<file path="config.mk">
export PLATFORM = ihp-sg13g2
export DESIGN_NAME = seq_alu
export DESIGN_NICKNAME = d
export VERILOG_FILES = /design/src/rtl/seq_alu.sv
export SDC_FILE = /design/constraint.sdc
export NUM_CORES = 1
export LEC_CHECK = 0
export BUFFER_PORTS_ARGS = -buffer_cell sg13g2_buf_4
export CAP_MARGIN = 25
export CORE_MARGIN = 22
export CORE_UTILIZATION = 62
export CTS_CLUSTER_SIZE = 6
export DETAILED_ROUTE_END_ITERATION = 7
export GPL_ROUTABILITY_DRIVEN = 0
export PLACE_DENSITY = 0.79
export RECOVER_POWER = 25
export SLEW_MARGIN = 10
export SYNTH_ARGS = -nofsm -noshare
export SYNTH_HDL_FRONTEND = slang
export SYNTH_SLANG_ARGS = --single-unit
</file>
<file path="constraint.sdc">
create_clock -name clk -period 2.3 [get_ports clk]
set_input_delay 0.46 -clock clk [delete_from_list [all_inputs] [get_ports clk]]
set_output_delay 0.46 -clock clk [all_outputs]
set_load 0.02 [all_outputs]
</file>
<file path="src/rtl/seq_alu.sv">
// Clocked ALU: single-cycle logic/add/sub, WIDTH-cycle shift-add multiply.
// Results are registered and qualified by a one-cycle done strobe.
module seq_alu #(
    parameter int WIDTH = 8
) (
    input  logic             clk,
    input  logic             rst,
    input  logic             start,
    input  logic [WIDTH-1:0] a,
    input  logic [WIDTH-1:0] b,
    input  logic [2:0]       op,
    output logic             busy,
    output logic             done,
    output logic [WIDTH-1:0] c,
    output logic [WIDTH-1:0] c_hi,
    output logic             co,
    output logic             zero
);
    localparam int CW = (WIDTH > 2) ? $clog2(WIDTH) : 1;
    localparam logic [CW-1:0] LAST = CW'(WIDTH - 1);

    localparam logic [2:0] OP_NOT = 3'b000;
    localparam logic [2:0] OP_AND = 3'b001;
    localparam logic [2:0] OP_OR  = 3'b010;
    localparam logic [2:0] OP_XOR = 3'b011;
    localparam logic [2:0] OP_ADD = 3'b100;
    localparam logic [2:0] OP_SUB = 3'b101;
    localparam logic [2:0] OP_MUL = 3'b110;

    typedef enum logic {S_IDLE, S_MUL} state_t;

    state_t               state_reg, state_next;
    logic [2*WIDTH-1:0]   acc_reg, acc_next;
    logic [2*WIDTH-1:0]   a_sh_reg, a_sh_next;
    logic [WIDTH-1:0]     b_sh_reg, b_sh_next;
    logic [CW-1:0]        cnt_reg, cnt_next;
    logic [WIDTH-1:0]     c_reg, c_next;
    logic [WIDTH-1:0]     c_hi_reg, c_hi_next;
    logic                 co_reg, co_next;
    logic                 zero_reg, zero_next;
    logic                 done_reg, done_next;

    logic [WIDTH:0]       wide_res;
    logic [2*WIDTH-1:0]   sum;

    always_ff @(posedge clk or posedge rst) begin
        if (rst) begin
            state_reg <= S_IDLE;
            acc_reg   <= '0;
            a_sh_reg  <= '0;
            b_sh_reg  <= '0;
            cnt_reg   <= '0;
            c_reg     <= '0;
            c_hi_reg  <= '0;
            co_reg    <= 1'b0;
            zero_reg  <= 1'b1;
            done_reg  <= 1'b0;
        end else begin
            state_reg <= state_next;
            acc_reg   <= acc_next;
            a_sh_reg  <= a_sh_next;
            b_sh_reg  <= b_sh_next;
            cnt_reg   <= cnt_next;
            c_reg     <= c_next;
            c_hi_reg  <= c_hi_next;
            co_reg    <= co_next;
            zero_reg  <= zero_next;
            done_reg  <= done_next;
        end
    end

    always_comb begin
        state_next = state_reg;
        acc_next   = acc_reg;
        a_sh_next  = a_sh_reg;
        b_sh_next  = b_sh_reg;
        cnt_next   = cnt_reg;
        c_next     = c_reg;
        c_hi_next  = c_hi_reg;
        co_next    = co_reg;
        zero_next  = zero_reg;
        done_next  = 1'b0;
        wide_res   = '0;
        sum        = acc_reg + (b_sh_reg[0] ? a_sh_reg : '0);

        case (state_reg)
            S_IDLE: begin
                if (start) begin
                    if (op == OP_MUL) begin
                        state_next = S_MUL;
                        a_sh_next  = {{WIDTH{1'b0}}, a};
                        b_sh_next  = b;
                        acc_next   = '0;
                        cnt_next   = '0;
                    end else begin
                        // Bit WIDTH of wide_res carries the carry/borrow.
                        case (op)
                            OP_NOT:  wide_res = {1'b0, ~a};
                            OP_AND:  wide_res = {1'b0, a & b};
                            OP_OR:   wide_res = {1'b0, a | b};
                            OP_XOR:  wide_res = {1'b0, a ^ b};
                            OP_ADD:  wide_res = {1'b0, a} + {1'b0, b};
                            OP_SUB:  wide_res = {1'b0, a} - {1'b0, b};
                            default: wide_res = '0;
                        endcase
                        c_next    = wide_res[WIDTH-1:0];
                        c_hi_next = '0;
                        co_next   = wide_res[WIDTH];
                        zero_next = (wide_res[WIDTH-1:0] == '0);
                        done_next = 1'b1;
                    end
                end
            end
            S_MUL: begin
                // Multiplicand shifts left while multiplier shifts right, so
                // bit 0 of b_sh_reg is always multiplier bit cnt_reg.
                acc_next  = sum;
                a_sh_next = a_sh_reg << 1;
                b_sh_next = b_sh_reg >> 1;
                cnt_next  = cnt_reg + CW'(1);
                if (cnt_reg == LAST) begin
                    state_next = S_IDLE;
                    cnt_next   = '0;
                    c_next     = sum[WIDTH-1:0];
                    c_hi_next  = sum[2*WIDTH-1:WIDTH];
                    co_next    = |sum[2*WIDTH-1:WIDTH];
                    zero_next  = (sum == '0);
                    done_next  = 1'b1;
                end
            end
            default: state_next = S_IDLE;
        endcase
    end

    assign busy = (state_reg == S_MUL);
    assign done = done_reg;
    assign c    = c_reg;
    assign c_hi = c_hi_reg;
    assign co   = co_reg;
    assign zero = zero_reg;
endmodule

</file>
======== Word-level counts from Yosys, hierarchy flattened ========
Cells that the tools add are included.
word-level totals
  bits of input ports ..................... 22
  bits in registers ....................... 63
  output and inout bits ................... 20
cells by class
  bitwise operators ....................... 5
  multiplexer cells ....................... 42
  reductions and logical operators ........ 6
  add/subtract/negate cells ............... 4
  equality and inequality tests ........... 11
operators with widths
  kind                 count
  $mux 16              5
  $mux 8               8
  $pmux 16 s2          2
  $pmux 9 s6           1
  $pmux 8 s2           3
  $mux 9               3
  $add 16x16->16       1
  $logic_not 16->1     1
  $eq 3x3->1 const B   4
  $mux 1               12
  $add 8x8->9          1
  $mux 3               3
  $sub 8x8->9          1
  $and 8x8->8          1
  $logic_not 8->1      1
  $not 8->8            1
  $or 8x8->8           1
  $pmux 1 s2           4
  $reduce_or 8->1      1
  $xor 8x8->8          1
  $eq 3x2->1 const B   2
  $ne 2x2->1 const B   3
  $pmux 3 s2           1
  $add 3x1->3 const B  1
  other kinds (6)      6

======== Longest topological paths before layout ========
Gate-level depths: netlist of the first run.
  word-level depth ........................ 9
  depth in mapped cells ................... 14

======== Worst setup path before layout of the first run ========
No wires, ideal clock.
  kind .................................... in2reg
  from .................................... input op[1]
  to ...................................... register co_reg (netlist: co)
  stages on the path ...................... 13
  setup time .............................. 128 ps
  arrival time ............................ 1979 ps
  data required time ...................... 2172 ps
  buffers on the path ..................... 3
  path slack .............................. 193 ps
  cell sequence ........................... buf_4 nand3b_1 buf_8 nand2_1 a21oi_1 or4_1 buf_1 a221oi_1 nand2_1 o21ai_1 a21o_1 nand4_1 o21ai_1
on the way
  word-level cells in the longest chain between the ends .. 8
  elaborated cells on any way between the ends .. 16
ends and longest elaborated chain
  element                             line  RTL
  start, declared                     11    input logic [2:0] op,
  $eq 3x3->1 (tied with other cells)  97    case (op)
  $pmux 9 s6                          97
  $mux 9                              89    if (op == OP_MUL) begin
  $mux 9                              88    if (start) begin
  $mux 9                              86    case (state_reg)
  $mux 1                              89
  $mux 1                              88
  $pmux 1 s2                          86
  end signal, assigned                66    co_reg <= co_next;
  end, declared                       39    logic co_reg, co_next;
Parallel ways exist; a longest one is shown, timed or not. The select of a mux whose other input is x is not followed.
A chain may end at the register's enable or synchronous reset.

======== Worst setup path in the final report of the first run ========
  from .................................... register b_sh_reg[0]
  to ...................................... register co_reg (netlist: co)
on the way
  word-level cells in the longest chain between the ends .. 5
ends and longest elaborated chain
  element                 line  RTL
  start, declared         35    logic [WIDTH-1:0] b_sh_reg, b_sh_next;
  start signal, assigned  62    b_sh_reg <= b_sh_next;
  $mux 16                 84    sum = acc_reg + (b_sh_reg[0] ? a_sh_reg : '0);
  $add 16x16->16          84
  $reduce_or 8->1         126   co_next = |sum[2*WIDTH-1:WIDTH];
  $mux 1                  121   if (cnt_reg == LAST) begin
  $pmux 1 s2              86
Every way passes these cells. The select of a mux whose other input is x is not followed.

==> results of run 1 <==
-- repair_timing --
item | in CTS | in global routing
endpoints found under the setup margin | 0 | 2
gates resized for setup | 0 | 1
setup buffers | 0 | 7
-- through the flow --
step                      cell area, um^2  std cells
final                               10400        793
after global placement               9980        768
after floorplan                      9470        719
after CTS                           10400        786
after global routing                10400        793
after detailed placement             9980        768
-- logic make-up after synthesis --
kind of cell,Yosys count,share of synthesized area (%)
multiplexers,14,2.68
flip-flops,63,32.6
AO/OA/AOI/OAI,187,20.2
AND/OR/NAND/NOR,293,26.9
buffers and inverters,106,9.04
XOR/XNOR,56,8.58
-- critical path, cell delays in order, from the launching register on --
cell	delay, ns
sg13g2_dfrbpq_1	0.23
sg13g2_inv_1	0.13
sg13g2_a221oi_1	0.20
sg13g2_buf_2	0.14
sg13g2_a21o_1	0.15
sg13g2_and3_1	0.13
sg13g2_a221oi_1	0.08
sg13g2_buf_2	0.11
sg13g2_xnor2_1	0.16
sg13g2_nor3_1	0.12
sg13g2_nand4_1	0.24
sg13g2_buf_1	0.14
sg13g2_a221oi_1	0.13
sg13g2_o21ai_1	0.06
-- layer usage --
metal   vias to the layer above  global-route usage (%)  part of all wire, %
Metal5                        -                       0                    0
Metal4                        0                   0.578                  5.6
Metal3                      227                    15.0                   45
Metal2                     2493                    24.8                   50
Metal1                     2677                       -                    -
-- synthesized netlist by cell type --
cell type	count
sg13g2_o21ai_1	76
sg13g2_a21o_1	21
sg13g2_buf_4	5
sg13g2_buf_2	5
sg13g2_buf_8	4
sg13g2_inv_1	34
sg13g2_or3_1	3
sg13g2_nand3_1	19
sg13g2_mux2_1	14
sg13g2_nor4_1	13
sg13g2_a22oi_1	17
sg13g2_nand2b_1	15
sg13g2_and2_1	18
sg13g2_a221oi_1	20
sg13g2_nand2_1	100
sg13g2_nand3b_1	7
sg13g2_or2_1	6
sg13g2_xnor2_1	41
sg13g2_nor2b_1	8
sg13g2_nand4_1	12
sg13g2_buf_16	1
sg13g2_nor3_1	32
sg13g2_a21oi_1	53
sg13g2_xor2_1	15
sg13g2_buf_1	57
sg13g2_and3_1	5
sg13g2_and4_1	6
sg13g2_nor2_1	44
sg13g2_nand2_2	1
sg13g2_dfrbpq_1	63
sg13g2_or4_1	4
-- placed cells by master, fill, tap and decap left out, drive strengths merged, types with 20 or more instances in the layout --
| master | instances |
|---|---|
| buf | 144 |
| nand2 | 101 |
| o21ai | 76 |
| dfrbpq | 63 |
| a21oi | 53 |
| nor2 | 44 |
| xnor2 | 41 |
| inv | 35 |
| nor3 | 32 |
| a21o | 21 |
| a221oi | 20 |
-- path summary, 6_finish.rpt --
kind,from,endpoint,slack (ns),depth (start not counted)
max reg2reg,b_sh_reg[0],co,0.15,13
max,b_sh_reg[0],co,0.15,13
max in group asynchronous,rst,acc_reg[12],1.20,4
min,c[2],c[2],0.28,2
min reg2reg,c[2],c[2],0.28,2
min in group asynchronous,rst,c[6],0.55,2
-- final cells by class --
cell class | instances | area [um^2]
inverters | 34 | 185
fillers | 703 | 4480
clock buffers | 17 | 392
multi-input cells | 550 | 5540
flip-flops and latches | 63 | 3090
clock inverters | 1 | 5.44
repair buffers | 128 | 1230
-- report_power, final --
part           switching [mW]  internal (mW)
logic                    1.04          0.689
registers               0.244           1.98
clock network           0.314          0.525
==> Flow_metrics.wiki, run 1 <==
{| class="wikitable"
! Metric !! Value
|-
| DRC violation total after the first TritonRoute iteration || 470
|-
| Die Y || approximately 170 um
|-
| Post-Syn Nets || about 740
|-
| Arrival time worst endpoint || 2.36 ns
|-
| Number of max-fanout violations in the final report || 1
|-
| Post-Place Setup Slack || 0.0582 ns
|-
| Routed length on Metal3 || 8930 um
|-
| Via count of the first global-routing pass || 5131
|-
| Clock tree from TritonCTS || done
|-
| Number of buffers on the longest clock path || 2
|-
| Diode count || 0
|-
| Post-route clock period utilization || 93.5%
|-
| Count of hold buffers inserted by post-cts repair || 0
|-
| Layout Utilization || a little over two thirds
|-
| Via-per-instance ratio || 6.81
|-
| Remaining DRCs || 0
|-
| HP Class || reg -> reg
|-
| Die area || 0.0281 mm^2
|-
| Data required time of the worst path || 2.51 ns
|-
| Number of top-level pins || 42
|-
| H-Tree Depth || 4
|-
| Synth top area cells || sg13g2_dfrbpq_1, sg13g2_nand2_1, sg13g2_o21ai_1, sg13g2_xnor2_1, sg13g2_a21oi_1
|-
| Layout Skew || between 0.004 and 0.005 ns
|-
| Failing checks || max-fanout violations
|-
| Pwr per Cell Area || roughly 460 mW/mm^2
|-
| Remaining number of nets flagged by the antenna check after routing || 0
|-
| Drt first pass iters || 5
|-
| Source-to-sink clock delay at the later pin of the worst-skew pair || 0.33 ns
|-
| Max FO, Critical Path || 5
|-
| Library cells used by synthesis || 31
|-
| Root cell of the clock tree || sg13g2_buf_4
|-
| Clock buffers created by TritonCTS || 17
|-
| Num tapcells || 0
|-
| Kind of critical path || reg -> reg
|-
| Global-route wire length before repair || ~33000 um
|-
| DR WL/cell || 25.3 um
|-
| Routed vias || 5397
|-
| Initial cell density of the core || 63.5%
|-
| Area growth from synthesis to final layout || 10.2%
|-
| MaxCap Viol Count || 0
|-
| Crit. End Element || register
|-
| Number of hold-slack violations in the final timing report || 0
|-
| Number of warnings issued by yosys || 1
|-
| Run status || finished, violations left
|-
| WL final || around 20000 um
|-
| Share of post-route cells with drive strength above 1 || 7.94%
|-
| Final TNS setup || 0 ns
|-
| Final setup viols || 0
|-
| Peak supply drop || 9.40 mV
|-
| Max-slew violation total from the final report || 0
|-
| Crit path setup slack, layout || approximately 0.15 ns
|-
| Number of nets in the layout || 816
|-
| Slew of the pin with the lowest slew margin || 0.490 ns
|-
| Part of the Yosys area used for sequential elements || 32.6%
|-
| Fraction of synthesized cell area taken by the top area cell type || between 30% and 40%
|-
| Shortest period the worst path allows || between 2 and 2.5 ns
|-
| WL Metal4 || 1120 um
|-
| Width of the die || roughly 170 um
|-
| Global route total overflow || 0
|-
| Leak || about 350 nW
|-
| Number of clock sinks || 63
|-
| Gate count of the mapped netlist || 719
|-
| Worst hold slack || 0.285 ns
|-
| Largest net degree at the start of global routing || 17
|-
| Dominant cell type by area after synthesis || sg13g2_dfrbpq_1
|-
| Synth Register Bits || 63
|-
| Total power consumption of the routed design || roughly 4.8 mW
|-
| Detailed-routing wirelength on Metal2 || 10000 um
|-
| Number of antenna violations at the first check in global routing || 0
|-
| Estimated wirelength of the detail-placed design || 15800 um
|-
| Number of port buffers || 41
|-
| Placeable core region || 0.0149 mm^2
|-
| Clock edge transition at the registers on the reported setup and hold paths || 0.03 ns
|-
| Worst slew margin relative to its limit || 80.4%
|-
| Number of core rows || 32
|-
| Critical Path Source Type || register
|-
| Global routing usage summed across all routing layers || 9.80%
|-
| Achievable frequency || about 0.46 GHz
|-
| Mapped cell area || about 0.0095 mm^2
|-
| Mean instance size in the synthesized netlist || 13.2 um^2
|}
No activity file was read; power rests on OpenSTA's default activity.
==> run 2, diff against run 1 <==
Settings changed: BUFFER_PORTS_ARGS -buffer_cell sg13g2_buf_4 to -buffer_cell sg13g2_buf_2.
==> Flow_metrics.wiki, run 2 (same netlist as run 1, synthesis figures left out) <==
{| class="wikitable"
! Metric !! Value
|-
| Run status || finished, violations left
|-
| Failing checks || max-fanout violations
|-
| Global route total overflow || 0 (unchanged)
|-
| HP Class || reg -> reg
|-
| Num tapcells || 0 (unchanged)
|-
| Global-route wire length before repair || 32300 um (-0.97%)
|-
| Detailed-routing wirelength on Metal2 || 9990 um (-0.30%)
|-
| H-Tree Depth || 4 (unchanged)
|-
| Area growth from synthesis to final layout || 7.32%
|-
| Leading cell types in the layout, fill and taps excluded || sg13g2_nand2_1, sg13g2_buf_1, sg13g2_o21ai_1
|-
| Number of top-level pins || 42 (unchanged)
|-
| Source-to-sink clock delay at the later pin of the worst-skew pair || 0.33 ns (about the same)
|-
| Placeable core region || 0.0149 mm^2 (unchanged)
|-
| DRC violation total after the first TritonRoute iteration || 328 (-30%)
|-
| Area occupied by registers || 0.00309 mm^2 (unchanged)
|-
| DR WL/cell || 25.6 um (+1.1%)
|-
| Critical Path Source Type || register
|-
| Critical-path cell list || or2_1 > a221oi_1 > o21ai_1 > and3_1 > a221oi_1 > xnor2_1 > nor3_1 > nand4_1 > buf_4 > nor4_1 > a221oi_1
|-
| Achievable frequency || 0.472 GHz (+1.5%)
|-
| Worst Hold Depth || 2 (unchanged)
|-
| Layout Utilization || 68.1% (-1.9 points)
|-
| Die Y || 168 um (unchanged)
|-
| Number of max-fanout violations in the final report || 1 (unchanged)
|-
| Initial cell density of the core || 63.5% (unchanged)
|-
| Instance count on the critical path || 11 (-2)
|-
| Share of post-route cells with drive strength above 1 || 7.62% (-0.32 points)
|-
| Clock edge transition at the registers on the reported setup and hold paths || 0.03 ns (about the same)
|-
| CP most frequent cell || sg13g2_a221oi_1
|-
| Shortest period the worst path allows || 2.12 ns (-0.0308 ns)
|-
| Leak || 353 nW (+2.1%)
|-
| Number of hold-slack violations in the final timing report || 0 (unchanged)
|-
| Diode count || 0 (unchanged)
|-
| Routed length on Metal3 || 9110 um (+2.0%)
|-
| Unrepaired setup endpoints after global routing || no
|-
| Number of nets in the layout || 810 (-0.74%)
|-
| Worst Reg-to-Reg Cells || 11 (-2)
|-
| Clock buffers created by TritonCTS || 17 (unchanged)
|-
| Data required time of the worst path || 2.50 ns (about the same)
|-
| Max FO, Critical Path || 7 (+2)
|-
| Root cell of the clock tree || sg13g2_buf_4
|-
| Layout filler cell count || 725 (+3.1%)
|-
| Die area || 0.0281 mm^2 (unchanged)
|-
| Width of the die || 168 um (unchanged)
|-
| Largest net degree at the start of global routing || 17 (unchanged)
|-
| Drt first pass iters || 5 (unchanged)
|-
| Cell family with the largest share of critical-path delay || simple AND/OR/NAND/NOR gates
|-
| Layout Skew || 0.00624 ns (+0.00189 ns)
|-
| Number of core rows || 32 (unchanged)
|-
| Final TNS setup || 0 ns (unchanged)
|-
| Routed vias || 5390 (-0.13%)
|-
| Post-place instance area || 0.00974 mm^2 (-2.4%)
|-
| Clock tree from TritonCTS || done
|-
| Number of port buffers || 41 (unchanged)
|-
| Via-per-instance ratio || 6.85 (+0.63%)
|-
| Highest cell delay on the worst timing path || 0.29 ns (+0.05 ns)
|-
| Number of clock sinks || 63 (unchanged)
|-
| Pwr per Cell Area || 468 mW/mm^2 (+1.9%)
|-
| Area taken by multi-input logic gates || 0.00553 mm^2 (-0.20%)
|-
| WL Metal4 || 1030 um (-8.1%)
|-
| Post-route clock period utilization || 92.2% (-1.3 points)
|-
| Slew of the pin with the lowest slew margin || 0.453 ns (-0.0375 ns)
|-
| Number of antenna violations at the first check in global routing || 0 (unchanged)
|-
| Number of buffers and inverters on the critical path || 1 (-3)
|-
| Final setup viols || 0 (unchanged)
|-
| MaxCap Viol Count || 0 (unchanged)
|-
| Number of buffers on the longest clock path || 2 (unchanged)
|-
| Slowest cell on crit path || sg13g2_a221oi_1
|-
| Via count of the first global-routing pass || 5098 (-0.64%)
|-
| Remaining number of nets flagged by the antenna check after routing || 0 (unchanged)
|-
| Global routing usage summed across all routing layers || 9.72% (-0.074 points)
|-
| WL final || 20100 um (+0.34%)
|-
| Remaining DRCs || 0 (unchanged)
|-
| Final design area excluding fillers || 0.0102 mm^2 (-2.7%)
|-
| Max-slew violation total from the final report || 0 (unchanged)
|-
| Worst slew margin relative to its limit || 81.9% (+1.5 points)
|-
| Kind of critical path || reg -> reg
|-
| Commonest non-fill, non-tap cell in the layout || sg13g2_nand2_1
|-
| Arrival time worst endpoint || 2.32 ns (-0.04 ns)
|-
| Crit. End Element || register
|-
| Peak supply drop || 6.42 mV (-32%)
|-
| Estimated wirelength of the detail-placed design || 15600 um (-1.5%)
|}
## run 2: cell count changes in the layout (fill, tap and decap cells not counted), sizes merged
cell	delta
buf	-5
dlygate4sd2	-1
## run 2: area by class of cell
cell class,count,area share (%)
multi-input combinational,550,54.4
clock inverter,1,0.0535
sequential,63,30.4
timing repair buffer,122,9.51
clock buffer,17,3.85
inverter,34,1.82
## run 2: per-stage QoR
stage | hold slack (ns) | std cells | power (mW) | setup slack, ns
2_1_floorplan | 0.263 | 719 | 3.37 | 0.193
3_3_place_gp | 0.271 | 766 | 3.78 | 0.121
3_5_place_dp | 0.277 | 766 | 3.85 | -0.0205
4_1_cts | 0.284 | 784 | 4.71 | 0.0807
5_1_grt | 0.294 | 787 | 5.01 | 0.00816
6_report | 0.283 | 787 | 4.75 | 0.179
## run 2: worst paths after layout
kind | startpoint | end | slack (ns)
max in group asynchronous | rst | acc_reg[8] | 1.25
min in group asynchronous | rst | c_hi[7] | 0.50
worst max-delay path | a_sh_reg[1] | zero | 0.18
worst min register to register | c[1] | c[1] | 0.28
worst min-delay path | c[1] | c[1] | 0.28
worst max register to register | a_sh_reg[1] | zero | 0.18
## run 2: what timing repair did
action	in CTS	in global routing
endpoints found under the hold margin	0	0
hold buffers	0	0
gates resized for setup	0	0
endpoints found under the setup margin	0	2
setup buffers	0	3
## run 2: tightest hold or removal path, stage by stage, from the launching register on
cell and delay, ns:
sg13g2_dfrbpq_1 0.18, sg13g2_nand2_1 0.04, sg13g2_o21ai_1 0.04
## run 2: layer usage
| layer | global-route usage, % | part of all wire, % | up-vias |
|---|---|---|---|
| Metal1 | - | - | 2665 |
| Metal2 | 24.8 | 50 | 2510 |
| Metal3 | 15.0 | 45 | 209 |
| Metal4 | 0.225 | 5.1 | 6 |
| Metal5 | 0 | 0.055 | - |
## run 2: report_power, final
part / internal (mW) / switching, mW
logic: 0.656 / 1.03
clock network: 0.524 / 0.317
registers: 1.98 / 0.244
total: 3.16 / 1.59
